This run uses the IHP SG13G2 PDK with a modified .lib file. The gates' delay, capacitance and power values were changed, so the results differ from those of the original IHP SG13G2. The other PDK files (.lef, .gds, wire RC) are unchanged.

==> src/rtl/lb_pkg.sv <==
// Shared types and defaults for the load balancer / region dispatcher pair.
// Both blocks derive the load counter width from the same helper.
package lb_pkg;

    localparam int DEF_N_REGIONS         = 4;
    localparam int DEF_HTTP_META_WIDTH   = 98;
    localparam int DEF_OPERATOR_ID_WIDTH = 16;
    localparam int DEF_QDEPTH            = 16;

    function automatic int load_bits(input int qdepth);
        return $clog2(qdepth);
    endfunction

    localparam int DEF_LOAD_BITS = load_bits(DEF_QDEPTH);

    // All-ones operator id marks a region that has never been configured.
    localparam logic [DEF_OPERATOR_ID_WIDTH-1:0] OID_NONE = '1;

    typedef enum logic [2:0] {
        IDLE,
        CHECK,
        DRAIN,
        PR_WAIT,
        DISPATCH
    } disp_state_t;

    typedef struct packed {
        logic [DEF_OPERATOR_ID_WIDTH-1:0] oid;
        logic [DEF_LOAD_BITS-1:0]         load;
    } region_stat_t;

endpackage

==> src/rtl/region_credit_counter.sv <==
// Outstanding-request counter for one region: saturates at QDEPTH-1, never
// drops below zero, and flags a completion that arrives with nothing in flight.
module region_credit_counter
    import lb_pkg::*;
#(
    parameter int QDEPTH    = DEF_QDEPTH,
    parameter int LOAD_BITS = load_bits(QDEPTH)
) (
    input  logic                 i_clk,
    input  logic                 i_rst_n,
    input  logic                 i_inc,
    input  logic                 i_dec,
    output logic [LOAD_BITS-1:0] o_load,
    output logic                 o_full,
    output logic                 o_underflow
);

    localparam logic [LOAD_BITS-1:0] MAX_LOAD = LOAD_BITS'(QDEPTH - 1);

    logic [LOAD_BITS-1:0] r_load;

    // A simultaneous inc and dec falls through both branches: net unchanged.
    always_ff @(posedge i_clk or negedge i_rst_n) begin
        if (!i_rst_n) begin
            r_load <= '0;
        end else if (i_inc && !i_dec && (r_load != MAX_LOAD)) begin
            r_load <= r_load + 1'b1;
        end else if (i_dec && !i_inc && (r_load != '0)) begin
            r_load <= r_load - 1'b1;
        end
    end

    assign o_load      = r_load;
    assign o_full      = (r_load == MAX_LOAD);
    assign o_underflow = i_dec & ~i_inc & (r_load == '0);

endmodule

==> src/rtl/region_dispatcher.sv <==
// Routes each balanced request to its region, reconfiguring the region first
// when it runs a different operator, and publishes per-region {oid, load}.
module region_dispatcher
    import lb_pkg::*;
#(
    parameter  int N_REGIONS         = DEF_N_REGIONS,
    parameter  int HTTP_META_WIDTH   = DEF_HTTP_META_WIDTH,
    parameter  int OPERATOR_ID_WIDTH = DEF_OPERATOR_ID_WIDTH,
    parameter  int QDEPTH            = DEF_QDEPTH,
    localparam int LOAD_BITS         = load_bits(QDEPTH),
    localparam int SEL_W             = $clog2(N_REGIONS),
    localparam int STAT_W            = OPERATOR_ID_WIDTH + LOAD_BITS
) (
    input  logic                          aclk,
    input  logic                          aresetn,
    input  logic                          req_tvalid,
    output logic                          req_tready,
    input  logic [HTTP_META_WIDTH-1:0]    req_tdata,
    input  logic [SEL_W-1:0]              lb_sel,
    output logic                          disp_tvalid,
    input  logic [N_REGIONS-1:0]          disp_tready,
    output logic [SEL_W-1:0]              disp_tdest,
    output logic [HTTP_META_WIDTH-1:0]    disp_tdata,
    input  logic [N_REGIONS-1:0]          done_valid,
    output logic                          pr_req,
    output logic [SEL_W-1:0]              pr_region,
    output logic [OPERATOR_ID_WIDTH-1:0]  pr_oid,
    input  logic                          pr_done,
    output logic [N_REGIONS*STAT_W-1:0]   region_stats_out,
    output logic                          err_underflow
);

    disp_state_t                  r_state;
    disp_state_t                  w_state_nxt;
    logic                         r_run;
    logic [HTTP_META_WIDTH-1:0]   r_req_q;
    logic [SEL_W-1:0]             r_sel_q;
    logic                         r_err_underflow;
    logic [OPERATOR_ID_WIDTH-1:0] r_region_oid [N_REGIONS];
    logic [N_REGIONS*STAT_W-1:0]  r_stats;

    logic [SEL_W-1:0]             w_sel_in;
    logic [OPERATOR_ID_WIDTH-1:0] w_oid_q;
    logic                         w_req_hs;
    logic                         w_disp_hs;
    logic                         w_oid_match;
    logic [LOAD_BITS-1:0]         w_load [N_REGIONS];
    logic [N_REGIONS-1:0]         w_full;
    logic [N_REGIONS-1:0]         w_underflow;
    logic [N_REGIONS-1:0]         w_inc;

    generate
        if ((1 << SEL_W) != N_REGIONS) begin : g_clamp
            assign w_sel_in = (lb_sel > SEL_W'(N_REGIONS - 1)) ? SEL_W'(N_REGIONS - 1) : lb_sel;
        end else begin : g_no_clamp
            assign w_sel_in = lb_sel;
        end
    endgenerate

    assign w_oid_q     = r_req_q[OPERATOR_ID_WIDTH-1:0];
    assign w_oid_match = (r_region_oid[r_sel_q] == w_oid_q);
    assign req_tready  = r_run & (r_state == IDLE);
    assign w_req_hs    = req_tvalid & req_tready;
    assign disp_tvalid = (r_state == DISPATCH);
    assign disp_tdest  = r_sel_q;
    assign disp_tdata  = r_req_q;
    assign w_disp_hs   = disp_tvalid & disp_tready[r_sel_q];
    assign pr_req      = (r_state == PR_WAIT);
    assign pr_region   = r_sel_q;
    assign pr_oid      = w_oid_q;

    generate
        for (genvar g = 0; g < N_REGIONS; g++) begin : g_region
            assign w_inc[g] = w_disp_hs && (r_sel_q == SEL_W'(g));

            region_credit_counter #(
                .QDEPTH    (QDEPTH),
                .LOAD_BITS (LOAD_BITS)
            ) u_credit (
                .i_clk       (aclk),
                .i_rst_n     (aresetn),
                .i_inc       (w_inc[g]),
                .i_dec       (done_valid[g]),
                .o_load      (w_load[g]),
                .o_full      (w_full[g]),
                .o_underflow (w_underflow[g])
            );
        end
    endgenerate

    // NOTE: next state defaults to the current state first, so no path through
    // the case leaves it unassigned and no latch is inferred.
    always_comb begin
        w_state_nxt = r_state;
        unique case (r_state)
            IDLE:     if (w_req_hs) w_state_nxt = CHECK;
            CHECK: begin
                if (!w_oid_match)          w_state_nxt = DRAIN;
                else if (!w_full[r_sel_q]) w_state_nxt = DISPATCH;
            end
            DRAIN:    if (w_load[r_sel_q] == '0) w_state_nxt = PR_WAIT;
            PR_WAIT:  if (pr_done) w_state_nxt = DISPATCH;
            DISPATCH: if (w_disp_hs) w_state_nxt = IDLE;
            default:  w_state_nxt = IDLE;
        endcase
    end

    always_ff @(posedge aclk or negedge aresetn) begin
        if (!aresetn) begin
            r_state         <= IDLE;
            r_run           <= 1'b0;
            r_req_q         <= '0;
            r_sel_q         <= '0;
            r_err_underflow <= 1'b0;
        end else begin
            r_state <= w_state_nxt;
            r_run   <= 1'b1;
            if (w_req_hs) begin
                r_req_q <= req_tdata;
                r_sel_q <= w_sel_in;
            end
            if (|w_underflow) r_err_underflow <= 1'b1;
        end
    end

    // NOTE: this small array is reset on purpose; every region must read as
    // unconfigured after reset, and an abandoned PR leaves no trace here.
    always_ff @(posedge aclk or negedge aresetn) begin
        if (!aresetn) begin
            for (int r = 0; r < N_REGIONS; r++) r_region_oid[r] <= '1;
        end else if ((r_state == PR_WAIT) && pr_done) begin
            r_region_oid[r_sel_q] <= w_oid_q;
        end
    end

    always_ff @(posedge aclk or negedge aresetn) begin
        if (!aresetn) begin
            for (int r = 0; r < N_REGIONS; r++)
                r_stats[r*STAT_W +: STAT_W] <= {{OPERATOR_ID_WIDTH{1'b1}}, {LOAD_BITS{1'b0}}};
        end else begin
            for (int r = 0; r < N_REGIONS; r++)
                r_stats[r*STAT_W +: STAT_W] <= {r_region_oid[r], w_load[r]};
        end
    end

    assign region_stats_out = r_stats;
    assign err_underflow    = r_err_underflow;

endmodule

==> config.mk <==
export PLATFORM = ihp-sg13g2
export DESIGN_NAME = region_dispatcher
export DESIGN_NICKNAME = d
export VERILOG_FILES = /design/src/rtl/lb_pkg.sv /design/src/rtl/region_credit_counter.sv /design/src/rtl/region_dispatcher.sv
export SDC_FILE = /design/constraint.sdc
export NUM_CORES = 1
export LEC_CHECK = 0
export BUFFER_PORTS_ARGS = -buffer_cell sg13g2_buf_4
export CAP_MARGIN = 20
export CORE_MARGIN = 25
export CORE_UTILIZATION = 57
export DETAILED_ROUTE_END_ITERATION = 10
export LIB_FILES = /design/modified/sg13g2_stdcell_typ_1p20V_25C.lib
export PLACE_DENSITY = 0.95
export SYNTH_ARGS = -nofsm -noshare
export SYNTH_HDL_FRONTEND = slang
export SYNTH_SLANG_ARGS = --single-unit
==> constraint.sdc <==
create_clock -name aclk -period 3 [get_ports aclk]
set_input_delay 0.45 -clock aclk [delete_from_list [all_inputs] [get_ports aclk]]
set_output_delay 0.45 -clock aclk [all_outputs]
set_load 0.01 [all_outputs]
==> ihp-sg13g2_excerpts/config.mk <==
# Excerpt of ihp-sg13g2/config.mk
# The design's config.mk overrides what is set with ?=.
export DONT_USE_CELLS += \
sg13g2_lgcp_1 \
sg13g2_sighold \
sg13g2_slgcp_1 \
sg13g2_dfrbp_2
export MIN_ROUTING_LAYER    ?= Metal2
export MAX_ROUTING_LAYER    ?= Metal5
==> ihp-sg13g2_excerpts/tech.lef <==
# Excerpt of ihp-sg13g2/lef/sg13g2_tech.lef
LAYER Metal2
  TYPE ROUTING ;
  DIRECTION VERTICAL ;
  PITCH 0.48 ;
  WIDTH 0.20 ;
END Metal2
LAYER Metal3
  TYPE ROUTING ;
  DIRECTION HORIZONTAL ;
  PITCH 0.42 ;
  WIDTH 0.20 ;
END Metal3
LAYER Metal4
  TYPE ROUTING ;
  DIRECTION VERTICAL ;
  PITCH 0.48 ;
  WIDTH 0.20 ;
END Metal4
LAYER Metal5
  TYPE ROUTING ;
  DIRECTION HORIZONTAL ;
  PITCH 0.42 ;
  WIDTH 0.20 ;
END Metal5
# Excerpt of ihp-sg13g2/lef/sg13g2_stdcell.lef
SITE CoreSite
  CLASS CORE ;
  SIZE 0.48 BY 3.78 ;
END CoreSite
==> ihp-sg13g2_excerpts/setRC.tcl <==
# Excerpt of ihp-sg13g2/setRC.tcl
# kohm/um and pF/um, for estimates until the routed wires are extracted.
set_layer_rc -layer Metal2 -resistance 2.53519E-03 -capacitance 1.69121E-04
set_layer_rc -layer Metal3 -resistance 1.54329E-03 -capacitance 1.82832E-04
set_layer_rc -layer Metal4 -resistance 6.31424E-04 -capacitance 1.66454E-04
set_layer_rc -layer Metal5 -resistance 6.84051E-04 -capacitance 8.57431E-05
set_wire_rc -signal -resistance 2.07259E-03 -capacitance 1.73072E-04
set_wire_rc -clock -resistance 2.48603E-03 -capacitance 1.44812E-04
==> ihp-sg13g2_excerpts/modified/cells.lib <==
/* Modified .lib (not the original IHP SG13G2 values) */
/* Excerpt of the modified library that the flow read. It holds, for a selection of cell families,
   the type with the most instances after synthesis of the first run. It also covers part of the
   worst setup path after synthesis of the first run. Some of that path's arcs have their delay
   table, with only the index points near the path's slews and loads. Where several tables fit an
   arc's edges, the slowest sets its delay; tables that set no delay on this path are left out. The
   other tables are samples, cut to their first index points. Everything else is left out. */
/* /design/modified/sg13g2_stdcell_typ_1p20V_25C.lib (modified) */
library (sg13g2_stdcell_typ_1p20V_25C) {
  delay_model : table_lookup;
  capacitive_load_unit (1,pf);
  leakage_power_unit : "1pW";
  time_unit : "1ns";
  voltage_unit : "1V";
  nom_voltage : 1.2;
  power_lut_template (POWER_7x7ds1) {
    variable_1 : input_transition_time;
    variable_2 : total_output_net_capacitance;
  }
  lu_table_template (TIMING_DELAY_7x7ds1) {
    variable_1 : input_net_transition;
    variable_2 : total_output_net_capacitance;
  }
  power_lut_template (passive_POWER_7x1ds1) {
    variable_1 : input_transition_time;
  }
  cell (sg13g2_a21oi_1) {
    area : 9.072;
    cell_leakage_power : 239.257;
    pin (Y) {
      direction : "output";
      function : "!((A1*A2)+B1)";
      timing () {
        related_pin : "A1";
        timing_sense : negative_unate;
        timing_type : combinational;
        cell_rise (TIMING_DELAY_7x7ds1) {
          index_1 ("0.0186, 0.0966, 0.174");
          index_2 ("0.001, 0.0234");
          values ( \
            "0.0516012, 0.196573", \
            "0.0799126, 0.232278", \
            "0.0954103, 0.262297" \
          );
        }
      }
    }
    pin (A1) {
      direction : "input";
      capacitance : 0.00262211;
    }
    pin (A2) {
      direction : "input";
      capacitance : 0.00265306;
    }
    pin (B1) {
      direction : "input";
      capacitance : 0.00250411;
    }
  }
  cell (sg13g2_and2_1) {
    area : 9.072;
    cell_leakage_power : 333.016;
    pin (X) {
      direction : "output";
      function : "(A*B)";
      timing () {
        related_pin : "B";
        timing_sense : positive_unate;
        timing_type : combinational;
        cell_fall (TIMING_DELAY_7x7ds1) {
          index_1 ("0.0186, 0.0966, 0.174");
          index_2 ("0.001, 0.0234, 0.039");
          values ( \
            "0.0460836, 0.0884738, 0.114763", \
            "0.0730244, 0.116263, 0.14266", \
            "0.0906465, 0.134896, 0.161384" \
          );
        }
      }
    }
    pin (A) {
      direction : "input";
      capacitance : 0.00261884;
    }
    pin (B) {
      direction : "input";
      capacitance : 0.0026122;
    }
  }
  cell (sg13g2_buf_1) {
    area : 7.2576;
    cell_leakage_power : 196.364;
    pin (X) {
      direction : "output";
      function : "A";
    }
    pin (A) {
      direction : "input";
      capacitance : 0.00196915;
    }
  }
  cell (sg13g2_buf_4) {
    area : 14.5152;
    pin (X) {
      direction : "output";
      function : "A";
      timing () {
        related_pin : "A";
        timing_sense : positive_unate;
        timing_type : combinational;
        cell_rise (TIMING_DELAY_7x7ds1) {
          index_1 ("0.0186, 0.0966, 0.174");
          index_2 ("0.001, 0.0936");
          values ( \
            "0.0524384, 0.108389", \
            "0.0832959, 0.140122", \
            "0.105131, 0.163787" \
          );
        }
      }
    }
    pin (A) {
      direction : "input";
      capacitance : 0.00322087;
    }
  }
  cell (sg13g2_dfrbpq_1) {
    area : 48.9888;
    cell_leakage_power : 872.982;
    pin (Q) {
      direction : "output";
      function : "IQ";
      timing () {
        related_pin : "CLK";
        timing_sense : non_unate;
        timing_type : rising_edge;
        cell_rise (TIMING_DELAY_7x7ds1) {
          index_1 ("0.0186, 0.0966, 0.174");
          index_2 ("0.001, 0.0234");
          values ( \
            "0.165691, 0.234849", \
            "0.205516, 0.275284", \
            "0.232725, 0.302365" \
          );
        }
      }
    }
    pin (CLK) {
      direction : "input";
      capacitance : 0.0034344;
      internal_power () {
        rise_power (passive_POWER_7x1ds1) {
          index_1 ("0.0186, 0.0966, 0.174");
          values ( \
            "0.0122619, 0.0118332, 0.0118625" \
          );
        }
      }
    }
    pin (D) {
      direction : "input";
      capacitance : 0.00176033;
    }
    pin (RESET_B) {
      direction : "input";
      capacitance : 0.00630746;
    }
    ff (IQ,IQN) {
      clear : "RESET_B'";
      clocked_on : "CLK";
      next_state : "D";
    }
  }
  cell (sg13g2_inv_1) {
    area : 5.4432;
    cell_leakage_power : 151.838;
    pin (Y) {
      direction : "output";
      function : "!(A)";
      timing () {
        related_pin : "A";
        timing_sense : negative_unate;
        timing_type : combinational;
        cell_rise (TIMING_DELAY_7x7ds1) {
          index_1 ("0.0186, 0.0966, 0.174");
          index_2 ("0.001, 0.0234");
          values ( \
            "0.0203591, 0.0840479", \
            "0.0394351, 0.126105", \
            "0.0489647, 0.15942" \
          );
        }
      }
    }
    pin (A) {
      direction : "input";
      capacitance : 0.00283878;
    }
  }
  cell (sg13g2_mux2_1) {
    area : 18.144;
    cell_leakage_power : 386.752;
    pin (X) {
      direction : "output";
      function : "(!S*A0)+(S*A1)";
      timing () {
        related_pin : "S";
        timing_sense : negative_unate;
        timing_type : combinational;
        when : "(A0 * !A1)";
        cell_fall (TIMING_DELAY_7x7ds1) {
          index_1 ("0.0186, 0.0966");
          index_2 ("0.001, 0.0234");
          values ( \
            "0.115044, 0.169888", \
            "0.142753, 0.197538" \
          );
        }
      }
      internal_power () {
        related_pin : "S";
        rise_power (POWER_7x7ds1) {
          index_1 ("0.0186, 0.0966");
          index_2 ("0.001, 0.0234, 0.039");
          values ( \
            "0.0084414, 0.00879535, 0.00882093", \
            "0.00835645, 0.00869246, 0.00874677" \
          );
        }
      }
    }
    pin (A0) {
      direction : "input";
      capacitance : 0.00336447;
    }
    pin (A1) {
      direction : "input";
      capacitance : 0.00349038;
    }
    pin (S) {
      direction : "input";
      capacitance : 0.00611088;
    }
  }
  cell (sg13g2_nand2_1) {
    area : 7.2576;
    cell_leakage_power : 128.368;
    pin (Y) {
      direction : "output";
      function : "!(A*B)";
    }
    pin (A) {
      direction : "input";
      capacitance : 0.00300137;
    }
    pin (B) {
      direction : "input";
      capacitance : 0.00309724;
    }
  }
  cell (sg13g2_nand3b_1) {
    area : 12.7008;
    pin (Y) {
      direction : "output";
      function : "!(!A_N*B*C)";
      timing () {
        related_pin : "C";
        timing_sense : negative_unate;
        timing_type : combinational;
        cell_fall (TIMING_DELAY_7x7ds1) {
          index_1 ("0.0966, 0.174");
          index_2 ("0.001, 0.0234");
          values ( \
            "0.0835173, 0.222412", \
            "0.0998914, 0.247967" \
          );
        }
      }
    }
    pin (A_N) {
      direction : "input";
      capacitance : 0.00231146;
    }
    pin (B) {
      direction : "input";
      capacitance : 0.00309201;
    }
    pin (C) {
      direction : "input";
      capacitance : 0.00310943;
    }
  }
  cell (sg13g2_nor2_1) {
    area : 7.2576;
    cell_leakage_power : 131.848;
    pin (Y) {
      direction : "output";
      function : "!(A+B)";
    }
    pin (A) {
      direction : "input";
      capacitance : 0.00334475;
    }
    pin (B) {
      direction : "input";
      capacitance : 0.00321097;
    }
  }
  cell (sg13g2_nor4_1) {
    area : 10.8864;
    pin (Y) {
      direction : "output";
      function : "!(A+B+C+D)";
      timing () {
        related_pin : "A";
        timing_sense : negative_unate;
        timing_type : combinational;
        cell_rise (TIMING_DELAY_7x7ds1) {
          index_1 ("0.0186, 0.0966");
          index_2 ("0.001, 0.0234");
          values ( \
            "0.155266, 0.512687", \
            "0.189156, 0.547622" \
          );
        }
      }
    }
    pin (A) {
      direction : "input";
      capacitance : 0.00328543;
    }
    pin (B) {
      direction : "input";
      capacitance : 0.0033033;
    }
    pin (C) {
      direction : "input";
      capacitance : 0.00326956;
    }
    pin (D) {
      direction : "input";
      capacitance : 0.00311585;
    }
  }
  cell (sg13g2_o21ai_1) {
    area : 9.072;
    cell_leakage_power : 324.198;
    pin (Y) {
      direction : "output";
      function : "!((A1+A2)*B1)";
      timing () {
        related_pin : "A1";
        timing_sense : negative_unate;
        timing_type : combinational;
        cell_rise (TIMING_DELAY_7x7ds1) {
          index_1 ("0.0186, 0.0966");
          index_2 ("0.001, 0.0234");
          values ( \
            "0.0588205, 0.196792", \
            "0.0839065, 0.225308" \
          );
        }
      }
      internal_power () {
        related_pin : "B1";
        rise_power (POWER_7x7ds1) {
          index_1 ("0.0186, 0.0966, 0.174");
          index_2 ("0.001, 0.0234, 0.039");
          values ( \
            "0.00132913, 0.00173218, 0.0017262", \
            "0.00120876, 0.00154695, 0.00157753", \
            "0.00132513, 0.00143342, 0.00154043" \
          );
        }
      }
    }
    pin (A1) {
      direction : "input";
      capacitance : 0.00313554;
    }
    pin (A2) {
      direction : "input";
      capacitance : 0.00310676;
    }
    pin (B1) {
      direction : "input";
      capacitance : 0.00298496;
    }
  }
  cell (sg13g2_or4_1) {
    area : 14.5152;
    cell_leakage_power : 264.352;
    pin (X) {
      direction : "output";
      function : "(A+B+C+D)";
      timing () {
        related_pin : "A";
        timing_sense : positive_unate;
        timing_type : combinational;
        cell_rise (TIMING_DELAY_7x7ds1) {
          index_1 ("0.0186, 0.0966, 0.174");
          index_2 ("0.001, 0.0234");
          values ( \
            "0.0520135, 0.105637", \
            "0.0851851, 0.138691", \
            "0.108107, 0.162564" \
          );
        }
      }
    }
    pin (A) {
      direction : "input";
      capacitance : 0.00320893;
    }
    pin (B) {
      direction : "input";
      capacitance : 0.00309647;
    }
    pin (C) {
      direction : "input";
      capacitance : 0.00305584;
    }
    pin (D) {
      direction : "input";
      capacitance : 0.00295404;
    }
  }
  cell (sg13g2_tiehi) {
    area : 7.2576;
    cell_leakage_power : 165.488;
    pin (L_HI) {
      direction : "output";
      function : "1";
    }
  }
  cell (sg13g2_xnor2_1) {
    area : 14.5152;
    cell_leakage_power : 483.022;
    pin (Y) {
      direction : "output";
      function : "!(A^B)";
      timing () {
        related_pin : "B";
        timing_sense : positive_unate;
        timing_type : combinational;
        when : "A";
        cell_fall (TIMING_DELAY_7x7ds1) {
          index_1 ("0.0186, 0.0966");
          index_2 ("0.001, 0.0234");
          values ( \
            "0.0589907, 0.133816", \
            "0.0852456, 0.162049" \
          );
        }
      }
    }
    pin (A) {
      direction : "input";
      capacitance : 0.00567801;
    }
    pin (B) {
      direction : "input";
      capacitance : 0.00513919;
    }
  }
}
(results with the modified .lib)
# Use of the excerpt's cells after synthesis of the first run
# synth_cell_usage
cell	n	area_um2
dfrbpq_1	265	12982.0
mux2_1	122	2213.6
inv_1	77	419.1
nand2_1	63	457.2
o21ai_1	61	553.4
buf_1	54	391.9
a21oi_1	33	299.4
nor2_1	32	232.2
xnor2_1	24	348.4
nor4_1	11	119.8
and2_1	10	90.7
buf_4	8	116.1
nand3b_1	4	50.8
or4_1	1	14.5
tiehi	1	7.3
other types (19)	119	1607.2
total	885	19903.6

# Slew, load and delay along the worst setup path after synthesis of the first run
# OpenSTA, ideal clock, no wires.
# synth_path_start
kind	reg-to-reg
launch_clock_arrival_ns	0.0000
# synth_arcs
cell	pins	edge_in_out	input_slew_ns	fanout	output_load_pF	cell_delay_ns
dfrbpq_1	CLK->Q	rise->rise	0.0000	3	0.0154	0.2004
buf_4	A->X	rise->rise	0.0766	8	0.0364	0.0970
buf_4	A->X	rise->rise	0.0403	10	0.0731	0.1048
mux2_1	S->X	rise->fall	0.0650	1	0.0051	0.1416
xnor2_1	B->Y	fall->fall	0.0345	1	0.0033	0.0721
nor4_1	A->Y	fall->rise	0.0378	1	0.0032	0.1993
nand3b_1	C->Y	rise->fall	0.1587	2	0.0055	0.1262
and2_1	B->X	fall->fall	0.0857	2	0.0061	0.0791
o21ai_1	A1->Y	fall->rise	0.0238	1	0.0018	0.0651
# synth_capture
arrival_time_ns	1.0857
t_required_ns	2.8671
slack_ns	1.7814

(results with the modified .lib)
==> summary.txt, run 1 <==
Critical path
  – Crit Path Class: reg -> reg
  – R2R Path End: r_state[0]
  – Critical path endpoint category: flop
  – Data arrival time of the critical path: 1.86 ns
  – Reg2reg start: disp_tdest[0]
  – Worst reg2reg path depth: 8
  – CP Max Fanout: 8
  – CP Data Required Time: 3.06 ns
  – Crit path launch type: flop
  – R2R setup slack: 1.20 ns

Drt
  – Via count: 8202
  – Remaining DRCs: 0
  – DRT Pass-1 Iters: 5
  – Wire length on Metal2: 26910 um
  – Metal4 Routed Length: 2402 um
  – DR iter-0 viols: 666
  – Avg WL per Cell: 39.50 um
  – Antenna Nets Post-Route: 0
  – Via density: 6.489
  – DR WL Metal3: 20580 um
  – Total routed wirelength: 49930 um

Outcome
  – Outcome: completed

Clock network
  – CTS tree: done
  – Clk slew on worst S/H paths: 0.02 ns
  – Worst skew pair latency: 0.20 ns
  – CTS root buffer: buf_8
  – Hold Buf Count CTS: 0
  – Post-cts resize count: 0
  – H-tree levels: 3
  – Cts bufs inserted: 43
  – Post-CTS setup buffer count: 0
  – CTS Sinks: 265
  – CTS max path bufs: 3

Place
  – RD Place Congestion: 0.5988
  – Dpl hpwl: 37010 um
  – Placed insts: 1213
  – Port Buffers: 313

Yosys
  – Synth Instances: 885
  – Mux share of post-synthesis cell area: 0.1284
  – Count leader, synth: dfrbpq_1
  – Synth warn: 1
  – Sequential element share of the synthesized area: 0.6522
  – Post-synth top area share: 0.6522
  – Synth Flop Type: dfrbpq_1
  – Post-synthesis compound-gate area fraction: 0.05258
  – Syn Std Cell Area: 0.01990 mm^2
  – Syn Nets: 997
  – Yosys reg bits: 265
  – Yosys cell types: 34
  – Largest family of logic cells by synthesized area: multiplexers
  – XOR/XNOR share of the synthesized area: 0.02188
  – Dominant cells by area after synthesis: dfrbpq_1 (65%), mux2_1 (11%), o21ai_1 (2.8%), nand2_1 (2.3%), inv_1 (2.1%)
  – Simple-gate share of the synthesized area: 0.07958
  – Most frequent cells after synthesis: dfrbpq_1 (265), mux2_1 (122), inv_1 (77), nand2_1 (63), o21ai_1 (61)
  – Post-synthesis average cell area: 22.49 um^2
  – Dominant cell type by area after synthesis: dfrbpq_1

Cells and area
  – Final cell count without fillers: 1264
  – Fillcell total: 1176
  – Area grow syn2layout: 32.69%
  – Fin util: 0.7656
  – Antenna diodes: 0
  – Ratio of cells with drive above 1 in the final layout: 0.2927
  – Final net count: 1370

Timing
  – Worst Tran Pin Value: 0.4430 ns
  – Slew margin rel.: 0.8233
  – Fmax: 0.5552 GHz
  – Setup TNS Final: 0 ns
  – Setup Skew: 0.007581 ns
  – RSZ-0062 raised after global routing: no
  – Pins over their slew limit: 0
  – Pins over their fanout limit: 0
  – Final setup violation count: 0
  – Final hold vios: 0
  – Hold_ws: 0.2338 ns
  – Period utilization: 0.6004
  – Tmin final: 1.801 ns

Min path
  – Worst Hold Launch: r_region_oid[32]
  – Endpoint, Worst Hold: region_stats_out[24]
  – Hold path depth: 0
  – Hold crit path type: reg -> reg

Power
  – Pleak: 1831 nW
  – Max IR drop VDD: 0.009350 V
  – Power Density: 608.7 mW/mm^2

Floorplanning
  – Die Height: 236.9 um
  – # rows: 49
  – Die ar.: 0.05611 mm^2
  – Initial Util: 0.5770
  – Die width: 236.9 um
  – I/O pin count: 314
  – N_taps: 0
  – Area of the core: 0.03450 mm^2

GRT
  – Initial antenna violation count: 0
  – GR Overflow Total: 0
  – Vias in the first global route: 8206
  – Largest net degree at the start of global routing: 9
  – Tot GR Track Use: 0.1147
  – Global-route wire length before repair: 71290 um

Flow run
  – Max_cap viols: 0
flip-flops by register name, indices dropped and copies added (netlist names):
name / flops
err_underflow: 1
r_state: 3
region_stats_out: 80
r_run: 1
disp_tdest: 2
disp_tdata: 98
g_region.u_credit.o_load: 16
r_region_oid: 64
metal layers:
metal / track usage / part of all wire
Metal5: 0 / 0.00072
Metal4: 0.007132 / 0.048
Metal3: 0.1648 / 0.41
Metal2: 0.3024 / 0.54
per-stage QoR:
stage	worst slack (ns)	total power [mW]	cell area [um^2]
3_5_place_dp	1.297	12.56	24350
5_1_grt	1.021	16.60	26410
2_1_floorplan	1.781	10.28	19900
4_1_cts	1.174	16.10	26410
3_3_place_gp	1.379	12.36	24350
6_report	1.199	16.08	26410
final cells by class:
type / instances / area, um^2 / area share
Clock buffer: 50 / 2041 / 0.07729
Timing Repair Buffer: 419 / 5320 / 0.2014
Tie cell: 1 / 7.258 / 0.0002748
Multi-Input combinational cell: 451 / 5623 / 0.2129
Inverter: 77 / 419.1 / 0.01587
Clock inverter: 1 / 18.14 / 0.0006870
Sequential cell: 265 / 12980 / 0.4915
worst max path at each step:
stage,start,to,cells past startpoint
6_report,disp_tdest[0],r_state[0],8
5_1_grt,disp_tdest[0],r_state[0],8
4_1_cts,disp_tdest[0],r_state[0],8
3_5_place_dp,disp_tdest[0],r_region_oid[42],8
3_3_place_gp,disp_tdest[0],r_region_oid[46],8
2_1_floorplan,disp_tdest[0],r_state[2],8
power by group:
part | switching [mW] | internal, mW
registers | 0.760 | 7.72
clock network | 1.12 | 2.29
logic | 1.89 | 2.31
logic make-up (layout without fill, tap and decap cells):
logic type / after synthesis / count (layout)
buffers and inverters: 168 / 547
other: 1 / 1
flip-flops: 265 / 265
XOR/XNOR: 30 / 30
AND/OR/NAND/NOR: 180 / 180
AO/OA/AOI/OAI: 110 / 110
multiplexers: 131 / 131
worst max-delay path, cell delays in order, from the launching register on:
cell	delay, ns
dfrbpq_1	0.32
buf_1	0.17
buf_1	0.18
mux2_1	0.17
xnor2_1	0.08
nor4_1	0.33
nand3b_1	0.21
and2_1	0.12
o21ai_1	0.09
cells in the final DEF, fill, tap and decap left out, drive strengths merged:
cell type  count
xnor2         24
or2            1
xor2           6
nand3         13
nand2b         8
mux2         122
nor3           8
a21oi         33
a221oi         4
or3            1
inv           78
o21ai         61
nor2          33
nor4          12
nor2b          9
and3           9
buf          469
mux4           9
a21o           3
nand3b         4
tiehi          1
and4           5
dfrbpq       265
and2          10
nand2         63
a22oi          9
nand4          3
or4            1
Power figures use the tool's default switching activity.
==> inputs of run 2 (changes only) <==
--- a/config.mk
+++ b/config.mk
@@ -8,10 +8,10 @@
 export BUFFER_PORTS_ARGS = -buffer_cell sg13g2_buf_4
 export CAP_MARGIN = 20
 export CORE_MARGIN = 25
-export CORE_UTILIZATION = 57
+export CORE_UTILIZATION = 53
 export DETAILED_ROUTE_END_ITERATION = 10
 export LIB_FILES = /design/modified/sg13g2_stdcell_typ_1p20V_25C.lib
-export PLACE_DENSITY = 0.95
+export PLACE_DENSITY = 0.9
 export SYNTH_ARGS = -nofsm -noshare
 export SYNTH_HDL_FRONTEND = slang
 export SYNTH_SLANG_ARGS = --single-unit
==> constraint.sdc (replaced) <==
create_clock -name aclk -period 1.79 [get_ports aclk]
set_input_delay 0.2685 -clock aclk [delete_from_list [all_inputs] [get_ports aclk]]
set_output_delay 0.2685 -clock aclk [all_outputs]
set_load 0.01 [all_outputs]
(results with the modified .lib)
==> summary.txt, run 2 (synthesis gave the netlist of run 1 again) <==
Cells and area
  – Area grow syn2layout: 33.05%
  – Most frequent cells in the layout: buf_4 (314), dfrbpq_1 (265), mux2_1 (122)
  – Commonest non-fill, non-tap cell in the layout: buf_4
  – Fillcell total: 1350
  – Ratio of cells with drive above 1 in the final layout: 0.2938
  – Antenna diodes: 0
  – Largest register FFs: 98
  – Final net count: 1379

Floorplanning
  – Die ar.: 0.05943 mm^2
  – # rows: 50
  – Die Height: 243.8 um
  – I/O pin count: 314
  – N_taps: 0
  – Area of the core: 0.03647 mm^2
  – Die width: 243.8 um
  – Initial Util: 0.5458

Timing
  – RSZ-0062 raised after global routing: no
  – Setup TNS Final: 0 ns
  – Final hold vios: 0
  – Worst Tran Pin Value: 0.4408 ns
  – Final setup violation count: 0
  – Hold_ws: 0.2055 ns
  – Pins over their slew limit: 0
  – Period utilization: 0.8749
  – Pins over their fanout limit: 0
  – Setup Skew: 0.003763 ns
  – Tmin final: 1.566 ns
  – Fmax: 0.6385 GHz
  – Slew margin rel.: 0.8242

GRT
  – Global Route Metal2 Usage: 0.2760
  – Metal4 usage: 0.001328
  – GRT busiest layer: Metal2
  – Global-route wire length before repair: 69290 um
  – Vias in the first global route: 8189
  – Tot GR Track Use: 0.1045
  – Initial antenna violation count: 0
  – GR Overflow Total: 0
  – Largest net degree at the start of global routing: 9
  – GR Layer Usage Metal3: 0.1536

Flow run
  – Max_cap viols: 0

Drt
  – DRT Pass-1 Iters: 4
  – Remaining DRCs: 0
  – Total routed wirelength: 48150 um
  – Antenna Nets Post-Route: 0
  – DR iter-0 viols: 437
  – Avg WL per Cell: 37.82 um
  – Via count: 7994
  – Via density: 6.280

Clock network
  – CTS Sinks: 265
  – Post-CTS setup buffer count: 0
  – CTS tree: done
  – CTS root buffer: buf_8
  – Hold Buf Count CTS: 0
  – Post-cts resize count: 0
  – Worst skew pair latency: 0.20 ns
  – Cts bufs inserted: 43
  – CTS max path bufs: 3
  – Clk slew on worst S/H paths: 0.02 ns
  – H-tree levels: 3

Place
  – Port Buffers: 313
  – RD Place Congestion: 0.6438
  – Dpl hpwl: 37260 um

Critical path
  – Critical path endpoint category: flop
  – Worst reg2reg path depth: 7
  – R2R setup slack: 0.22 ns
  – Crit path launch type: flop
  – CP endpoint: r_state[2]
  – CP Data Required Time: 1.86 ns
  – Data arrival time of the critical path: 1.63 ns
  – CP startpoint: disp_tdest[0]
  – CP Max Fanout: 8
  – Reg2reg start: disp_tdest[0]
  – R2R Path End: r_state[2]
  – Crit Path Class: reg -> reg

Outcome
  – Outcome: completed

Power
  – Power Density: 1015 mW/mm^2
  – Pleak: 2161 nW
  – Max IR drop VDD: 0.01100 V

Min path
  – Hold crit path type: in -> reg
run 2: worst min path at each step:
stage	startpoint	to	slack (ns)	cells after the start
6_report	done_valid[1]	g_region[1].u_credit.o_load[3]	0.21	2
3_3_place_gp	r_region_oid[37]	region_stats_out[29]	0.22	0
2_1_floorplan	g_region[1].u_credit.o_load[0]	region_stats_out[20]	0.20	0
4_1_cts	done_valid[1]	g_region[1].u_credit.o_load[3]	0.20	2
5_1_grt	done_valid[1]	g_region[1].u_credit.o_load[3]	0.19	2
3_5_place_dp	r_region_oid[37]	region_stats_out[29]	0.23	0
run 2: critical path: stages (launching register included):
cell and delay, ns:
dfrbpq_1 0.34, buf_1 0.18, mux2_1 0.17, xnor2_1 0.09, nor4_1 0.32, nand3b_1 0.17
and2_1 0.09, o21ai_1 0.08
run 2: area by class of cell:
class,instances,area [um^2],area share
Sequential cell,265,12980,0.4902
Multi-Input combinational cell,451,5623,0.2123
Timing Repair Buffer,428,5392,0.2036
Clock buffer,50,2041,0.07708
Inverter,77,419.1,0.01583
Clock inverter,1,18.14,0.0006851
Tie cell,1,7.258,0.0002740
run 2: where the power goes:
part           internal [mW]  switching, mW
Sequential              12.9           1.28
Combinational           3.89           3.10
Clock                   3.83           1.85
run 2: metrics by stage:
step	power [mW]	instances	util	worst slack [ns]	cell area, um^2
CTS	26.94	1273	0.7262	0.2111	26480
detailed placement	21.10	1222	0.6697	0.2373	24420
global route	27.81	1273	0.7262	0.09963	26480
finish	26.88	1273	0.7262	0.2239	26480
global placement	20.81	1222	0.6697	0.2794	24420
floorplan	17.23	885	-	0.5714	19900
run 2: per-layer routing:
| metal | vias up | share of wire | wire length [um] |
|---|---|---|---|
| Metal5 | - | 0.00035 | 17 |
| Metal4 | 4 | 0.017 | 802 |
| Metal3 | 160 | 0.43 | 20470 |
| Metal2 | 3895 | 0.56 | 26860 |
| Metal1 | 3935 | - | - |
==> inputs of run 3 (changes only) <==
--- a/config.mk
+++ b/config.mk
@@ -5,6 +5,7 @@
 export SDC_FILE = /design/constraint.sdc
 export NUM_CORES = 1
 export LEC_CHECK = 0
+export ABC_AREA = 1
 export BUFFER_PORTS_ARGS = -buffer_cell sg13g2_buf_4
 export CAP_MARGIN = 20
 export CORE_MARGIN = 25
(results with the modified .lib)
==> summary.txt, run 3 <==
Power
  – Comb power frac: 0.279
  – Total Power: 27.67 mW
  – Sw Share: 0.2355
  – Max IR drop VDD: 0.02311 V
  – Switch Pwr: 6.517 mW
  – P_int: 21.15 mW
  – Power share of the sequential group: 0.516
  – Power Density: 1023 mW/mm^2
  – Clock share of power: 0.205
  – Pleak: 2255 nW

Floorplanning
  – # rows: 51
  – Die ar.: 0.06069 mm^2
  – N_taps: 0
  – I/O pin count: 314
  – Area of the core: 0.03775 mm^2
  – Die Height: 246.3 um
  – Die width: 246.3 um
  – Initial Util: 0.5412

Timing
  – Worst Tran Pin Value: 0.4289 ns
  – Final worst setup slack: 0.1830 ns
  – Setup Skew: 0.01075 ns
  – Pins over their fanout limit: 0
  – Setup TNS Final: 0 ns
  – Tmin final: 1.607 ns
  – Final hold vios: 0
  – Pins over their slew limit: 0
  – RSZ-0062 raised after global routing: no
  – Slew margin rel.: 0.8290
  – Fmax: 0.6223 GHz
  – Period utilization: 0.8978
  – Final setup violation count: 0

Min path
  – Worst Hold Launch: req_tdata[2]
  – Hold crit path type: in -> reg

Drt
  – DR iter-0 viols: 430
  – Total routed wirelength: 47410 um
  – Wire length on Metal2: 24590 um
  – Via density: 5.995
  – Remaining DRCs: 0
  – DRT Pass-1 Iters: 4
  – Antenna Nets Post-Route: 0
  – Metal4 Routed Length: 1203 um
  – DR WL Metal3: 21620 um
  – Via count: 8393
  – Avg WL per Cell: 33.87 um

Cells and area
  – Reg area: 0.01298 mm^2
  – Fin util: 0.7164
  – Fillcell total: 1488
  – Antenna diodes: 0
  – Largest register FFs: 98
  – Ratio of cells with drive above 1 in the final layout: 0.2779
  – Area of the multi-input gates: 0.006031 mm^2
  – Area grow syn2layout: 32.38%
  – Commonest non-fill, non-tap cell in the layout: buf_4
  – Final net count: 1506
  – Most frequent cells in the layout: buf_4 (314), dfrbpq_1 (265), nand2_1 (143)

GRT
  – Global-route wire length before repair: 70620 um
  – Initial antenna violation count: 0
  – Vias in the first global route: 8703
  – Tot GR Track Use: 0.1015
  – Largest net degree at the start of global routing: 9
  – GR Overflow Total: 0

Critical path
  – Worst path slowest cell: dfrbpq_1
  – Worst reg2reg path depth: 13
  – CP startpoint: disp_tdest[0]
  – Crit Path Class: reg -> reg
  – CP Max Fanout: 8
  – R2R Path End: g_region[1].u_credit.o_load[3]
  – Worst stage delay on the critical path: 0.26 ns
  – Critical path endpoint category: flop
  – Crit path launch type: flop
  – CP Data Required Time: 1.87 ns
  – Reg2reg start: disp_tdest[0]
  – CP endpoint: g_region[1].u_credit.o_load[3]
  – Data arrival time of the critical path: 1.68 ns
  – Critical path cell sequence: buf_1 -> nand3_1 -> and2_1 -> nand2_1 -> nand4_1 -> buf_2 -> or2_1 -> o21ai_1 -> nand2_1 -> nand2_1 -> xnor2_1 -> nand2_1 -> nand2_1
  – R2R setup slack: 0.18 ns
  – Cell mode on critical path: nand2_1

Yosys
  – Sequential element share of the synthesized area: 0.6354
  – Yosys reg bits: 265
  – Synth Instances: 1008
  – Synth warn: 1
  – Count leader, synth: dfrbpq_1
  – Dominant cells by area after synthesis: dfrbpq_1 (64%), mux2_1 (8.5%), nand2_1 (5.1%), o21ai_1 (4.2%), nand3b_1 (3.4%)
  – Syn Nets: 1120
  – Synth Flop Type: dfrbpq_1
  – Most frequent cells after synthesis: dfrbpq_1 (265), nand2_1 (143), inv_1 (98), mux2_1 (96), o21ai_1 (95)
  – Syn Std Cell Area: 0.02043 mm^2
  – Dominant cell type by area after synthesis: dfrbpq_1
  – Post-synth top area share: 0.6354
  – Yosys cell types: 35
  – Post-synthesis average cell area: 20.27 um^2

Clock network
  – CTS tree: done
  – Hold Buf Count CTS: 0
  – Post-cts resize count: 0
  – Worst skew pair latency: 0.21 ns
  – Clk slew on worst S/H paths: 0.02 ns
  – CTS root buffer: buf_8
  – CTS Sinks: 265
  – CTS max path bufs: 3
  – Cts bufs inserted: 43
  – H-tree levels: 3

Outcome
  – Outcome: completed

Place
  – DP Worst Slack: 0.1269 ns
  – Port Buffers: 313
  – RD Place Congestion: 0.6273
  – Dpl hpwl: 37150 um

Flow run
  – Max_cap viols: 0
run 3: changes by cell type after synthesis, sizes merged, moves of 16 or more:
cell,change
a21oi,-28
and2,+36
inv,+24
mux2,-26
nand2,+85
nand3,+16
nand3b,+50
nor2,-17
o21ai,+34
run 3: layer usage:
metal / up-vias / track usage / part of all wire
Metal1: 4254 / - / -
Metal3: 202 / 0.1618 / 0.46
Metal4: 0 / 0.003529 / 0.025
Metal2: 3937 / 0.2502 / 0.52
Metal5: - / 0 / 0
run 3: timing repair:
action,in CTS,in global routing
setup endpoints to repair,0,5
setup buffers,0,3
endpoints found under the hold margin,0,0
run 3: critical path: cells and delay by family (launching register included):
family                    cells  cell delay, ns
and+or+nand+nor               9            0.75
buffers and inverters         2            0.26
xor gates and xnor gates      1            0.07
AOI/OAI and AO/OA             1            0.12
DFF                           1            0.26
run 3: power groups by stage:
stage               Combinational, mW  Sequential, mW  Clock [mW]
finish                           7.72            14.3        5.68
global route                     8.34            14.5        5.93
CTS                              7.77            14.3        5.71
detailed placement               7.67            14.3           0
global placement                 7.46            14.2           0
floorplan                        4.11            14.0           0
run 3: cells by family after synthesis:
logic type | synth area share
flops | 0.6354
xor+xnor | 0.01705
mux | 0.08525
simple gates | 0.1474
other cells | 0.0003552
compound gates | 0.04546
buf+inv | 0.06909
run 3: how the worst min path moves through the flow:
stage,endpoint,slack [ns],depth (start not counted)
finish,disp_tdata[2],0.22,2
global route,disp_tdata[13],0.20,2
CTS,disp_tdata[13],0.21,2
detailed placement,region_stats_out[60],0.22,0
global placement,region_stats_out[0],0.21,0
floorplan,region_stats_out[21],0.20,0
run 3: through the flow:
stage,cell area (um^2),hold WS (ns),cells
CTS,27020,0.2076,1397
global placement,24960,0.2112,1346
finish,27050,0.2224,1400
global route,27050,0.1973,1400
floorplan,20430,0.2032,1008
detailed placement,24960,0.2152,1346
run 3: final cells by class:
| type | instances | area share |
|---|---|---|
| flip-flops and latches | 265 | 0.4800 |
| multi-input cells | 553 | 0.2230 |
| repair buffers | 429 | 0.1996 |
| clock buffers | 50 | 0.07547 |
| inverters | 101 | 0.02106 |
| clock inverters | 1 | 0.0006708 |
| tie cells | 1 | 0.0002683 |
